$ cat config.mk
export PLATFORM = asap7
export DESIGN_NAME = int_arbiter
export DESIGN_NICKNAME = d
export VERILOG_FILES = /design/src/rtl/int_arbiter_pkg.sv /design/src/rtl/int_prio_enc.sv /design/src/rtl/int_arbiter.sv
export SDC_FILE = /design/constraint.sdc
export NUM_CORES = 1
export LEC_CHECK = 0
export BUFFER_PORTS_ARGS = -buffer_cell BUFx4_ASAP7_75t_R
export CORE_MARGIN = 1.5
export CORE_UTILIZATION = 53
export CORNER = TC
export CTS_BUF_LIST = BUFx2_ASAP7_75t_R BUFx4_ASAP7_75t_R BUFx8_ASAP7_75t_R
export DETAILED_ROUTE_END_ITERATION = 8
export PLACE_DENSITY_LB_ADDON = 0.2
export SKIP_CTS_REPAIR_TIMING = 1
export SLEW_MARGIN = 5
export SYNTH_ARGS = -nofsm -noshare
export SYNTH_HDL_FRONTEND = slang
export SYNTH_SLANG_ARGS = --single-unit
export TNS_END_PERCENT = 1
$ cat constraint.sdc
# times in ps, capacitances in fF
create_clock -name clk -period 280 [get_ports clk]
set_input_delay 28 -clock clk [delete_from_list [all_inputs] [get_ports clk]]
set_output_delay 28 -clock clk [all_outputs]
set_load 2 [all_outputs]
$ cat src/rtl/int_arbiter_pkg.sv
// int_arbiter_pkg
// Shared definitions for the interrupt arbiter: config register addresses,
// the arbitration FSM state encoding and the CAUSE register layout.
package int_arbiter_pkg;

  // Config register indices on cfg_addr
  localparam logic [1:0] ADDR_MASK  = 2'd0;
  localparam logic [1:0] ADDR_PEND  = 2'd1;
  localparam logic [1:0] ADDR_CAUSE = 2'd2;
  localparam logic [1:0] ADDR_CTRL  = 2'd3;

  // Position of the "in service" flag inside CAUSE
  localparam int CAUSE_VALID_BIT = 31;

  // Arbitration FSM states
  typedef enum logic [1:0] {
    IDLE    = 2'd0,
    REQ     = 2'd1,
    SERVICE = 2'd2
  } state_t;

endpackage

$ cat src/rtl/int_prio_enc.sv
// int_prio_enc
// Combinational priority encoder, lowest index wins.
// Ports:
//   vec : request vector
//   any : at least one bit of vec is set
//   id  : index of the lowest set bit (0 when vec is all zero)
module int_prio_enc #(
  parameter int N    = 8,
  parameter int ID_W = 3
) (
  input  logic [N-1:0]    vec,
  output logic            any,
  output logic [ID_W-1:0] id
);

  // Scan from the top down so the last hit, i.e. the lowest index, sticks.
  always_comb begin
    any = |vec;
    id  = '0;
    for (int i = N - 1; i >= 0; i--) begin
      if (vec[i]) id = ID_W'(i);
    end
  end

endmodule

$ cat src/rtl/int_arbiter.sv
// int_arbiter
// Multi-source interrupt controller feeding a single CPU interrupt line.
// Raw interrupt lines are synchronised, their rising edges latched as
// pending bits, qualified by a mask and a global enable, and the lowest
// eligible index is presented to the CPU. One interrupt is in service at
// a time; the CPU handshakes with int_ack (accept) and eret (return).
// Ports:
//   clk, reset          : clock, asynchronous active-high reset
//   irq_in              : raw interrupt levels (asynchronous to clk)
//   cfg_we/addr/wdata   : config register write port
//   cfg_rdata           : config read data, combinational on cfg_addr
//   int_req, int_id     : request to CPU and the requested/in-service id
//   int_ack, eret       : CPU accept and return-from-handler pulses
//   int_busy            : high while a source is in service
module int_arbiter
  import int_arbiter_pkg::*;
#(
  parameter int N_SRC = 8,
  parameter int ID_W  = 3
) (
  input  logic              clk,
  input  logic              reset,
  input  logic [N_SRC-1:0]  irq_in,
  input  logic              cfg_we,
  input  logic [1:0]        cfg_addr,
  input  logic [31:0]       cfg_wdata,
  output logic [31:0]       cfg_rdata,
  output logic              int_req,
  output logic [ID_W-1:0]   int_id,
  input  logic              int_ack,
  input  logic              eret,
  output logic              int_busy
);

  logic [N_SRC-1:0] s1_reg, s2_reg, s3_reg;
  logic [N_SRC-1:0] pend_reg, pend_next;
  logic [N_SRC-1:0] mask_reg, mask_next;
  logic             gen_reg, gen_next;
  state_t           state_reg, state_next;
  logic [ID_W-1:0]  id_reg, id_next;

  logic [N_SRC-1:0] rise;
  logic [N_SRC-1:0] elig;
  logic [N_SRC-1:0] w1c_clr;
  logic [N_SRC-1:0] ack_clr;
  logic             ack_take;
  logic             any_elig;
  logic [ID_W-1:0]  sel_id;

  // --------------------------------------------------------------------
  // Synchroniser (s1, s2) plus history flop (s3) for edge detection.
  // s3 resets to 0, so a line already high at reset release yields one edge.
  // --------------------------------------------------------------------
  always_ff @(posedge clk or posedge reset) begin
    if (reset) begin
      s1_reg <= '0;
      s2_reg <= '0;
      s3_reg <= '0;
    end else begin
      s1_reg <= irq_in;
      s2_reg <= s1_reg;
      s3_reg <= s2_reg;
    end
  end

  assign rise = s2_reg & ~s3_reg;

  // Selection only ever looks at registered state, so a cfg write is seen
  // by the arbiter one cycle after the write edge.
  assign elig = pend_reg & mask_reg & {N_SRC{gen_reg}};

  int_prio_enc #(
    .N    (N_SRC),
    .ID_W (ID_W)
  ) u_prio_enc (
    .vec (elig),
    .any (any_elig),
    .id  (sel_id)
  );

  // --------------------------------------------------------------------
  // Config write decode
  // --------------------------------------------------------------------
  always_comb begin
    mask_next = mask_reg;
    gen_next  = gen_reg;
    w1c_clr   = '0;
    if (cfg_we) begin
      case (cfg_addr)
        ADDR_MASK: mask_next = cfg_wdata[N_SRC-1:0];
        ADDR_PEND: w1c_clr   = cfg_wdata[N_SRC-1:0];
        ADDR_CTRL: gen_next  = cfg_wdata[0];
        default:   ;
      endcase
    end
  end

  // --------------------------------------------------------------------
  // Arbitration FSM, next-state logic
  // --------------------------------------------------------------------
  always_comb begin
    state_next = state_reg;
    id_next    = id_reg;
    ack_take   = 1'b0;
    case (state_reg)
      IDLE: begin
        if (any_elig) begin
          state_next = REQ;
          id_next    = sel_id;
        end
      end
      REQ: begin
        // Ack beats a simultaneous withdrawal; no preemption by a
        // higher-priority arrival while the request is outstanding.
        if (int_ack) begin
          ack_take   = 1'b1;
          state_next = SERVICE;
        end else if (!elig[id_reg]) begin
          state_next = IDLE;
        end
      end
      SERVICE: begin
        if (eret) state_next = IDLE;
      end
      default: state_next = IDLE;
    endcase
  end

  always_comb begin
    ack_clr = '0;
    if (ack_take) ack_clr[id_reg] = 1'b1;
  end

  // Clears are applied first and the new edge is OR-ed in last, so a rise
  // on the same cycle as a W1C or ack clear keeps the bit pending.
  assign pend_next = (pend_reg & ~w1c_clr & ~ack_clr) | rise;

  always_ff @(posedge clk or posedge reset) begin
    if (reset) begin
      state_reg <= IDLE;
      id_reg    <= '0;
      pend_reg  <= '0;
      mask_reg  <= '0;
      gen_reg   <= 1'b0;
    end else begin
      state_reg <= state_next;
      id_reg    <= id_next;
      pend_reg  <= pend_next;
      mask_reg  <= mask_next;
      gen_reg   <= gen_next;
    end
  end

  // Both flags decode straight from the state register, so they are glitch-free.
  assign int_req  = (state_reg == REQ);
  assign int_busy = (state_reg == SERVICE);
  assign int_id   = id_reg;

  // --------------------------------------------------------------------
  // Config read mux; CAUSE is only populated while in service.
  // --------------------------------------------------------------------
  always_comb begin
    cfg_rdata = '0;
    case (cfg_addr)
      ADDR_MASK: cfg_rdata[N_SRC-1:0] = mask_reg;
      ADDR_PEND: cfg_rdata[N_SRC-1:0] = pend_reg;
      ADDR_CAUSE: begin
        if (int_busy) begin
          cfg_rdata[CAUSE_VALID_BIT] = 1'b1;
          cfg_rdata[ID_W-1:0]        = id_reg;
        end
      end
      ADDR_CTRL: cfg_rdata[0] = gen_reg;
      default:   ;
    endcase
  end

  // Write data above the source count has no destination.
  generate
    if (N_SRC < 32) begin : g_wdata_tail
      logic unused_wdata;
      assign unused_wdata = ^cfg_wdata[31:N_SRC];
    end
  endgenerate

endmodule

After elaboration in Yosys (flattened, before gate mapping)
Cells that the tools add are included.

cells by class
  add/subtract/negate cells = 0
  multipliers = 0
  div/mod/pow operators = 0
  $lt $le $gt $ge = 2
  equality and inequality tests = 8
  shift operators = 0
  muxes and demuxes = 28
  bitwise operators = 9
  reduce and logical (&&, ||, !) cells = 8

operators by type and width
  kind                                                        number
  AND 8 bit                                                   5
  two-way mux 3 bit                                           9
  two-way mux 8 bit                                           3
  inverter 8 bit                                              3
  case mux 2 bit (3 select lines)                             2
  case mux 5 bit (2 select lines)                             1
  two-way mux 2 bit                                           4
  OR 8 bit                                                    1
  OR reduction 8 bit                                          1
  == test 2 bit, second input constant                        3
  two-way mux 1 bit                                           6
  AND reduction 2 bit                                         3
  == test 2 x 1 -> 1 bit, second input constant               2
  zero test 2 bit                                             2
  less-than comparator 3 x 4 -> 1 bit, second input constant  1
  inequality test 2 bit, second input constant                2
  case mux 1 bit (4 select lines)                             1
  binary-select mux 1 bit (select 3 bit)                      1
  demux 1 bit (select 3 bit)                                  1
  >= comparator 3 x 1 -> 1 bit, second input constant         1
  inequality test 3 bit, second input constant                1
  AND reduction 3 bit                                         1
  logical AND 1 bit                                           1

storage, ports and cells
  register bits = 46
  latch bits = 0
  memory bits (writable) = 0
  memory bits (read-only) = 0
  bits of input ports = 47
  output and inout bits = 37
  logic and storage cells = 63
  memories kept = 0

Depth between registers and ports, before layout
Gate-level depths: netlist of run 1.

  word-level depth = 10
  depth in mapped cells = 6
  depth with buffers taken out = 5

Modules after synthesis
A second synthesis of run 1 with hierarchy kept.

unflattened totals
  cell total of the unflattened synthesis = 239
  area total of the unflattened synthesis = 33.884 um^2

modules (own cells, without submodules)
  module        instances  cells each  area each (um^2)
  int_arbiter   1          222         32.455
  int_prio_enc  1          17          1.429

Worst setup path after synthesis of run 1
Ideal clock, no wire load.

  path kind = register to register
  from = reg mask_reg[3]
  to = reg state_reg[0]
  library setup time = 22.5 ps
  arrival time = 214.4 ps
  required time = 257.5 ps
  path slack = 43.1 ps
  cell stages (with the launch flop) = 6
  path buffers = 0
  period minus slack after synthesis = 236.9 ps
  cells stage by stage = DFFASRHQNx1 OR3x1 AO32x1 OR5x1 AO21x1 OAI21x1

on the way
  longest elaborated chain between the ends = 6

ends and longest elaborated chain
  item                                     RTL line            RTL
  start, declared                          int_arbiter.sv:37   logic [N_SRC-1:0] mask_reg, mask_next;
  start signal, assigned                   int_arbiter.sv:149  mask_reg <= mask_next;
  AND 8 bit * (2 in series)                int_arbiter.sv:70   assign elig = pend_reg & mask_reg & {N_SRC{gen_reg}};
  binary-select mux 1 bit (select 3 bit)   int_arbiter.sv:118  end else if (!elig[id_reg]) begin
  two-way mux 1 bit (implied by the code)  int_arbiter.sv:118
  inequality test 3 bit (no line)          --
  AND reduction 3 bit (no line) *          --
  end signal, assigned                     int_arbiter.sv:146  state_reg <= state_next;
  end, declared                            int_arbiter.sv:39   state_t state_reg, state_next;

Every way passes the cells marked *; elsewhere a longest branch is shown, timed or not. The select of a mux whose other input is x is not followed.
A chain may end at the register's enable or synchronous reset.

Final worst setup path of run 1
  from = reg state_reg[0]
  to = out cfg_rdata[2]

on the way
  longest elaborated chain between the ends = 3

ends and longest elaborated chain
  item                             RTL line            RTL
  == test 2 bit                    int_arbiter.sv:156  assign int_busy = (state_reg == SERVICE);
  two-way mux 3 bit                int_arbiter.sv:168  if (int_busy) begin
  case mux 2 bit (3 select lines)  int_arbiter.sv:164  case (cfg_addr)
  end, declared                    int_arbiter.sv:27   output logic [31:0] cfg_rdata,

No other way between the ends.

==> flow_summary.yaml, run 1 <==
drt:
  wirelength_um: 656
  top_layer: "M5"
  route.m3.wl_um: 334
  m2Wirelength_um: 224
  dr_wl_m4_um: 64
  vias_per_cell: 5.985
  drtIter0Drc: 57
  drc: 0
  ant_nets: 0
  num_vias: 2436
  avgRoutedWirePerCell_um: 1.612
  drtPass1Iterations: 4
cells_and_area:
  layout.nets: 396
  syn_to_final_growth_pct: 29.49
  nFillCells: 358
  multi_input_area_um2: 12.00
  antenna_cells: 0
  drive_gt1_share_pct: 36.39
  seq_area_um2: 17.44
  utilization_pct: 70.04
  final_cell_mix: "DFFASRHQNx1, TIEHIx1, BUFx4"
clock_network:
  root_buffer: "BUFx2"
  clockBufferDepth: 2
  cts_tree: "done"
  clock_latency_ps: 56
  clock_sinks: 46
  cts_inserted_buffers: 5
  cts_htree_levels: 2
  clk_pin_slew_ps: 42
power_and_ir_drop:
  total_power_mw: 0.6355
  p_seq_share_pct: 38.1
  powerDensity_nw_per_um2: 14600
  p_leak_nw: 27.55
  sw_frac_of_total_pct: 38.12
  p_switching_mw: 0.2423
  p_int_mw: 0.3932
  clkPwrFrac_pct: 13.4
  power_frac_comb_pct: 48.6
  irDropWorstVdd_uv: 4207
yosys:
  synth_comb_area_leader: "compound AO/OA/AOI/OAI gates"
  synth_cell_types: 29
  synthCells: 228
  avgSynthCellArea_um2: 0.1475
  syn_area_um2: 33.62
  yosys.area_share.simple_pct: 14.18
  synth-compound-area-share_pct: 21.51
  yosysWarnings: 1
  synth_xor_area_share_pct: 0
  ys_ff_latch: 46
  yosysSeqAreaShare_pct: 51.86
  synthAdderAreaFrac_pct: 0
worst_setup_path:
  cp-start-kind: "register"
  reg2reg_from: "int_id[1]"
  r2r-end: "state_reg[0]"
  crit_type: "register to primary output"
  rrSetupSlack_ps: 14
  endpoint_kind: "primary output"
  crit_required_ps: 252
  crit_start: "state_reg[0]"
  worstPathArrival_ps: 244
  rr_worst_depth: 6
  cp_max_fo: 4
placed_design:
  io_buffers: 36
  post-place-ws_ps: 23.43
  place_congestion: 0.5651
  post-dp-hpwl_um: 482.2
die:
  chipWidth_um: 10.96
  die_area_um2: 120.2
  initial_utilization_pct: 54.09
  num_rows: 29
  io_pins: 84
  core_um2: 62.15
  die_h_um: 10.96
timing:
  worstMarginPinSlew_ps: 201.0
  slew_violations: 0
  fin_skew_ps: 6.068
  period_needed_ps: 271.6
  period_share_pct: 96.99
  layout_setup_ws_ps: 8.441
  fmax_mhz: 3682
  final-setup-viol-count: 0
  final_hold_viol_count: 0
  slew-limit-headroom_pct: 37.17
global_routing:
  grt_overflow_total: 0
  grt_usage_pct: 6.327
  grt_pass1_wl_um: 992
  grt_pass1_vias: 2055
  grt_max_degree: 47
job:
  drv_cap: 0
min_path:
  min_path_type: "primary input to register"
  hold_path_depth: 3
  hp-start: "irq_in[6]"
  holdPathEnd: "s1_reg[6]"
run_status:
  status: "finished clean"
-- metal layers --
layer  up-vias  track usage [%]
M1         911                -
M2        1320            13.37
M3         167            12.59
M4          38            2.412
M5           0            2.527
M6           0                0
M7           -                0
-- Yosys cell counts, drive strengths merged --
master / n / area [um^2]
DFFASRHQN: 46 / 17.44
OR3: 11 / 0.9623
OA21: 12 / 1.225
AO22: 2 / 0.2624
OR2: 3 / 0.2624
AOI21: 2 / 0.2333
OA22: 4 / 0.5832
OA211: 7 / 0.8165
AO21: 13 / 1.137
AND4: 1 / 0.1021
AO32: 4 / 0.4666
AOI221: 7 / 1.429
BUF: 32 / 2.479
AND2: 8 / 0.6998
AO221: 2 / 0.2916
TIEHI: 1 / 0.04374
NAND2: 19 / 1.662
INV: 36 / 1.618
OAI22: 2 / 0.2916
AOI22: 1 / 0.1458
AND3: 5 / 0.4374
OR4: 2 / 0.2041
OAI21: 3 / 0.3499
OR5: 1 / 0.1166
NOR2: 3 / 0.3208
TIELO: 1 / 0.04374
-- cells by family after synthesis --
logic type	count (synthesis)
flops	46
compound gates	59
buf+inv	68
simple gates	53
other cells	2
-- through the flow --
| stage | instance area [um^2] | setup TNS [ps] | instances | hold slack (ps) |
|---|---|---|---|---|
| global placement | 40.15 | 0 | 365 | 40.48 |
| finish | 43.54 | 0 | 407 | 5.387 |
| detailed placement | 40.15 | 0 | 365 | 40.56 |
| CTS | 40.69 | -32.54 | 372 | -29.56 |
| global route | 43.54 | -0.4195 | 407 | 0.5465 |
| floorplan | 36.55 | 0 | 295 | 17.62 |
-- worst max-delay path, stage by stage, from the launching register on --
cell,delay [ps]
DFFASRHQNx1,71
INVx2,13
OR4x1,36
INVx2,14
AO32x1,27
BUFx4,26
-- area by class of cell --
class | instances | area share [%]
Clock buffer | 5 | 0.8372
Clock inverter | 2 | 0.4019
Inverter | 36 | 3.818
Multi-Input combinational cell | 112 | 27.56
Sequential cell | 46 | 40.05
Tap cell | 58 | 3.885
Tie cell | 69 | 6.932
Timing Repair Buffer | 79 | 16.51
-- worst max-delay path by stage --
stage,endpoint,slack (ps),cells after the start
floorplan,state_reg[0],43,5
global placement,state_reg[0],22,5
detailed placement,state_reg[0],23,5
CTS,cfg_rdata[0],-12,5
global route,cfg_rdata[0],-0.4,5
finish,cfg_rdata[2],8,5
-- power by group through the flow --
stage / registers [mW] / logic [mW] / clock network (mW)
2_1_floorplan: 0.249 / 0.211 / 0
6_report: 0.242 / 0.309 / 0.0848
3_5_place_dp: 0.259 / 0.259 / 0
4_1_cts: 0.253 / 0.261 / 0.0864
5_1_grt: 0.244 / 0.321 / 0.0926
3_3_place_gp: 0.259 / 0.259 / 0
No activity file was read; power rests on OpenSTA's default activity.
==> run 2: changes to the inputs <==
--- a/config.mk
+++ b/config.mk
@@ -7,7 +7,7 @@
 export LEC_CHECK = 0
 export BUFFER_PORTS_ARGS = -buffer_cell BUFx4_ASAP7_75t_R
 export CORE_MARGIN = 1.5
-export CORE_UTILIZATION = 53
+export CORE_UTILIZATION = 54
 export CORNER = TC
 export CTS_BUF_LIST = BUFx2_ASAP7_75t_R BUFx4_ASAP7_75t_R BUFx8_ASAP7_75t_R
 export DETAILED_ROUTE_END_ITERATION = 8
@@ -16,5 +16,7 @@
 export SLEW_MARGIN = 5
 export SYNTH_ARGS = -nofsm -noshare
 export SYNTH_HDL_FRONTEND = slang
+export SYNTH_HIERARCHICAL = 1
+export SYNTH_MINIMUM_KEEP_SIZE = 0
 export SYNTH_SLANG_ARGS = --single-unit
 export TNS_END_PERCENT = 1
==> flow_summary.yaml, run 2 <==
drt:
  wirelength_um: 656
  drtPass1Iterations: 3
  drtIter0Drc: 59
  avgRoutedWirePerCell_um: 1.540
  ant_nets: 0
  vias_per_cell: 5.758
  num_vias: 2453
  drc: 0
  route.m3.wl_um: 345
  dr_wl_m4_um: 52
  m2Wirelength_um: 225
placed_design:
  place_congestion: 0.5406
  io_buffers: 36
  dp.cells: 393
  dpl_cell_area_um2: 42.08
  post-dp-hpwl_um: 501.6
  post-place-ws_ps: -17.06
global_routing:
  grt_pass1_vias: 2185
  grt_max_degree: 47
  grt_usage_pct: 6.380
  grt_overflow_total: 0
  grt_pass1_wl_mm: 1.002
run_status:
  violations: "setup timing"
  status: "finished with violations"
power_and_ir_drop:
  p_leak_nw: 29.30
  powerDensity_nw_per_um2: 14890
  irDropWorstVdd_uv: 4309
  total_power_mw: 0.6648
yosys:
  synth_top_cells_by_count: "DFFASRHQNx1, INVx1, BUFx2, NAND2x1"
  synth_xor_area_share_pct: 0
  yosysSeqAreaShare_pct: 51.46
  synth_top_area_share_pct: 51.46
  synth_cell_types: 28
  ys_ff_latch: 46
  synth_comb_area_leader: "compound AO/OA/AOI/OAI gates"
  synth-compound-area-share_pct: 17.56
  synth_ff_type: "DFFASRHQNx1"
  synth_area_leader_cell: "DFFASRHQNx1"
  yosys.area_share.simple_pct: 16.18
  synthAdderAreaFrac_pct: 0
  synthCells: 239
  yosysWarnings: 33
  avgSynthCellArea_um2: 0.1418
  syn_area_um2: 33.88
  synthTopCellsByArea: "DFFASRHQNx1, BUFx2, INVx1, NAND2x1, AOI221x1"
  async_flop_share_pct: 100.0
worst_setup_path:
  crit_required_ps: 321
  reg2reg_from: "gen_reg"
  cp_max_fo: 9
  worstPathArrival_ps: 332
  cp-start-kind: "register"
  crit_start: "gen_reg"
  rrSetupSlack_ps: -11
  crit_type: "register to register"
  endpoint_kind: "register"
timing:
  slew_violations: 0
  worstMarginPinSlew_ps: 195.3
  fmax_mhz: 3438
  period_share_pct: 103.9
  fin_skew_ps: 6.025
  rsz0062_at_grt: "true"
  period_needed_ps: 290.8
  final-setup-viol-count: 5
  slew-limit-headroom_pct: 38.98
  setup-tns-final_ps: -33.93
  final_hold_viol_count: 0
  worst_hold_slack_ps: 5.971
  layout_setup_ws_ps: -10.85
cells_and_area:
  drive_gt1_share_pct: 38.11
  layout.nets: 417
  layoutNonFillerInstCount: 426
  syn_to_final_growth_pct: 31.76
  utilization_pct: 74.90
  final_cell_mix: "DFFASRHQNx1, TIEHIx1, INVx1"
  antenna_cells: 0
  fin_area_um2: 44.64
clock_network:
  cts_htree_levels: 2
  clock_sinks: 46
  clock_latency_ps: 55
  root_buffer: "BUFx2"
  cts_tree: "done"
  clockBufferDepth: 2
  clk_pin_slew_ps: 43
  cts_inserted_buffers: 5
die:
  initial_utilization_pct: 56.85
  io_pins: 84
  die_h_um: 10.92
  chipWidth_um: 10.92
  core_um2: 59.60
  die_area_um2: 119.3
  num_rows: 28
min_path:
  hp-start: "irq_in[3]"
  min_path_type: "primary input to register"
job:
  drv_cap: 0
[run 2: changes by cell type after synthesis, sizes merged, moves of 4 or more]
cell   change
INV       +12
NAND2      +4
OA22       -4
OR4        +5
[run 2: critical path: stages (launching register included)]
cell         delay [ps]
DFFASRHQNx1          68
BUFx6f               24
OR3x1                24
INVx2                11
OR4x1                37
OR4x2                46
INVx1                10
OR3x2                27
OA21x2               27
[run 2: per-layer routing]
layer  up-vias  part of all wire [%]  global-route usage (%)
M6           0                     0                       0
M2        1313                    34                   12.93
M5           0                   5.0                   2.388
M4          42                   7.9                   2.247
M7           -                     0                       0
M3         153                    53                   13.51
M1         945                     -                       -
[run 2: logic make-up after synthesis]
group	count (synthesis)
flip-flops	46
AO/OA/AOI/OAI	49
buffers and inverters	81
other	2
AND/OR/NAND/NOR	61
[run 2: path summary, 6_finish.rpt]
kind,to,cells after the start
max,int_id[0],8
min,s1_reg[3],3
max reg2reg,int_id[0],8
min reg2reg,s2_reg[4],1
max in group asynchronous,mask_reg[1],2
min in group asynchronous,s3_reg[6],2
[run 2: area by class of cell]
class,count,area [um^2]
clock buffer,5,0.3645
clock inverter,2,0.1750
fill,307,14.96
inverter,48,2.318
multi-input combinational,110,11.45
sequential,46,17.44
tap,56,1.633
tie,69,3.018
timing repair buffer,90,8.252
[run 2: where the power goes]
| part | switching (mW) | total (mW) | internal, mW |
|---|---|---|---|
| combinational | 0.163 | 0.347 | 0.184 |
| sequential | 0.0230 | 0.232 | 0.209 |
| clock | 0.0631 | 0.0852 | 0.0220 |
| total | 0.250 | 0.665 | 0.415 |
==> run 3: changes to the inputs <==
--- a/config.mk
+++ b/config.mk
@@ -7,11 +7,12 @@
 export LEC_CHECK = 0
 export BUFFER_PORTS_ARGS = -buffer_cell BUFx4_ASAP7_75t_R
 export CORE_MARGIN = 1.5
-export CORE_UTILIZATION = 54
+export CORE_UTILIZATION = 30
 export CORNER = TC
 export CTS_BUF_LIST = BUFx2_ASAP7_75t_R BUFx4_ASAP7_75t_R BUFx8_ASAP7_75t_R
 export DETAILED_ROUTE_END_ITERATION = 8
 export PLACE_DENSITY_LB_ADDON = 0.2
+export REMOVE_ABC_BUFFERS = 1
 export SKIP_CTS_REPAIR_TIMING = 1
 export SLEW_MARGIN = 5
 export SYNTH_ARGS = -nofsm -noshare
==> flow_summary.yaml, run 3 (synthesis results as in run 2) <==
placed_design:
  io_buffers: 36
  place_congestion: 0.5434
  dp.cells: 414
  dpl_cell_area_um2: 42.60
  post-dp-hpwl_um: 545.1
global_routing:
  grt_overflow_total: 0
  grt_usage_pct: 4.711
  grt_max_degree: 47
  grt_pass1_vias: 2229
  grt_pass1_wl_mm: 1.113
worst_setup_path:
  endpoint_kind: "register"
  crit_chain: "BUFx6f > OR3x1 > INVx1 > OR4x1 > OR4x2 > INVx1 > OR3x2 > NAND2x1 > OA21x2"
  rrSetupSlack_ps: -18
  reg2reg_from: "gen_reg"
  crit_type: "register to register"
  cp_common_cell: "INVx1"
  cp_max_fo: 9
  r2r-end: "int_id[2]"
  crit_slowest_cell: "DFFASRHQNx1"
  worstPathArrival_ps: 339
  path_delay_family: "simple AND/OR/NAND/NOR gates"
  crit_path_max_incr_delay_ps: 69
  cp_num_buf_inv: 3
  rr_worst_depth: 9
  crit_required_ps: 321
  cp-start-kind: "register"
timing:
  worst_hold_slack_ps: 6.298
  rsz0062_at_grt: "true"
  final-setup-viol-count: 6
  period_share_pct: 106.3
  slew_violations: 0
  period_needed_ps: 297.7
  fin_skew_ps: 6.415
  slew-limit-headroom_pct: 35.92
  layout_setup_ws_ps: -17.68
  final_hold_viol_count: 0
  worstMarginPinSlew_ps: 205.1
  fmax_mhz: 3359
min_path:
  min_path_type: "primary input to register"
  hold_path_depth: 3
  hp-start: "irq_in[3]"
  holdPathEnd: "s1_reg[3]"
job:
  drv_cap: 0
drt:
  dr_wl_m4_um: 44
  route.m3.wl_um: 354
  m2Wirelength_um: 301
  vias_per_cell: 5.413
  wirelength_um: 729
  avgRoutedWirePerCell_um: 1.602
  drtIter0Drc: 50
  drc: 0
  ant_nets: 0
  num_vias: 2463
  top_layer: "M5"
  drtPass1Iterations: 4
die:
  die_h_um: 13.63
  num_rows: 38
  chipWidth_um: 13.63
  io_pins: 84
  die_area_um2: 185.7
  core_um2: 108.6
  initial_utilization_pct: 31.20
clock_network:
  clock_sinks: 46
  clk_pin_slew_ps: 45
  cts_htree_levels: 2
  root_buffer: "BUFx2"
  clockBufferDepth: 2
  cts_inserted_buffers: 5
  clock_latency_ps: 57
  cts_tree: "done"
cells_and_area:
  utilization_pct: 42.11
  syn_to_final_growth_pct: 34.94
  final_cell_mix: "DFFASRHQNx1, TIEHIx1, INVx1"
  drive_gt1_share_pct: 38.79
  layout.nets: 425
  fin_area_um2: 45.72
  antenna_cells: 0
  layoutNonFillerInstCount: 455
power_and_ir_drop:
  irDropWorstVdd_uv: 5410
  p_leak_nw: 29.64
  powerDensity_nw_per_um2: 14620
run_status:
  violations: "setup timing"
  status: "finished with violations"
[run 3: worst min-delay path: stages]
cell   delay [ps]
BUFx2          15
BUFx4          24
BUFx2          18
[run 3: routing by layer]
layer  track usage (%)  up-vias
M7                   0        -
M6                   0        0
M5               1.446        0
M4               1.884       32
M3               9.227      108
M2               10.47     1361
M1                   -      962
[run 3: worst max-delay path by stage]
stage / start / endpoint / slack (ps) / cells after the start
after floorplan: gen_reg / int_id[0] / -24 / 7
after global placement: gen_reg / int_id[1] / -17 / 8
after detailed placement: gen_reg / int_id[2] / -19 / 8
after CTS: gen_reg / int_id[2] / -30 / 8
after global routing: gen_reg / int_id[2] / -27 / 9
final: gen_reg / int_id[2] / -18 / 9
[run 3: layout make-up]
| class | count | area, um^2 |
|---|---|---|
| Tap cell | 76 | 2.216 |
| Multi-Input combinational cell | 110 | 11.45 |
| Clock buffer | 6 | 0.4374 |
| Inverter | 48 | 2.274 |
| Timing Repair Buffer | 98 | 8.733 |
| Tie cell | 69 | 3.018 |
| Clock inverter | 2 | 0.1604 |
| Sequential cell | 46 | 17.44 |
| Fill cell | 597 | 62.87 |
[run 3: stage by stage]
stage                     total power [mW]  setup slack, ps  setup TNS [ps]
after global placement              0.5747           -17.24          -64.55
final                               0.6683           -17.68          -58.09
after floorplan                     0.4571           -24.01          -72.04
after CTS                           0.6629           -29.55          -142.4
after detailed placement            0.5759           -18.82          -70.64
after global routing                0.6969           -26.51          -122.4
[run 3: report_power, final]
group | internal [mW] | switching (mW)
logic | 0.183 | 0.153
registers | 0.210 | 0.0336
clock network | 0.0251 | 0.0641
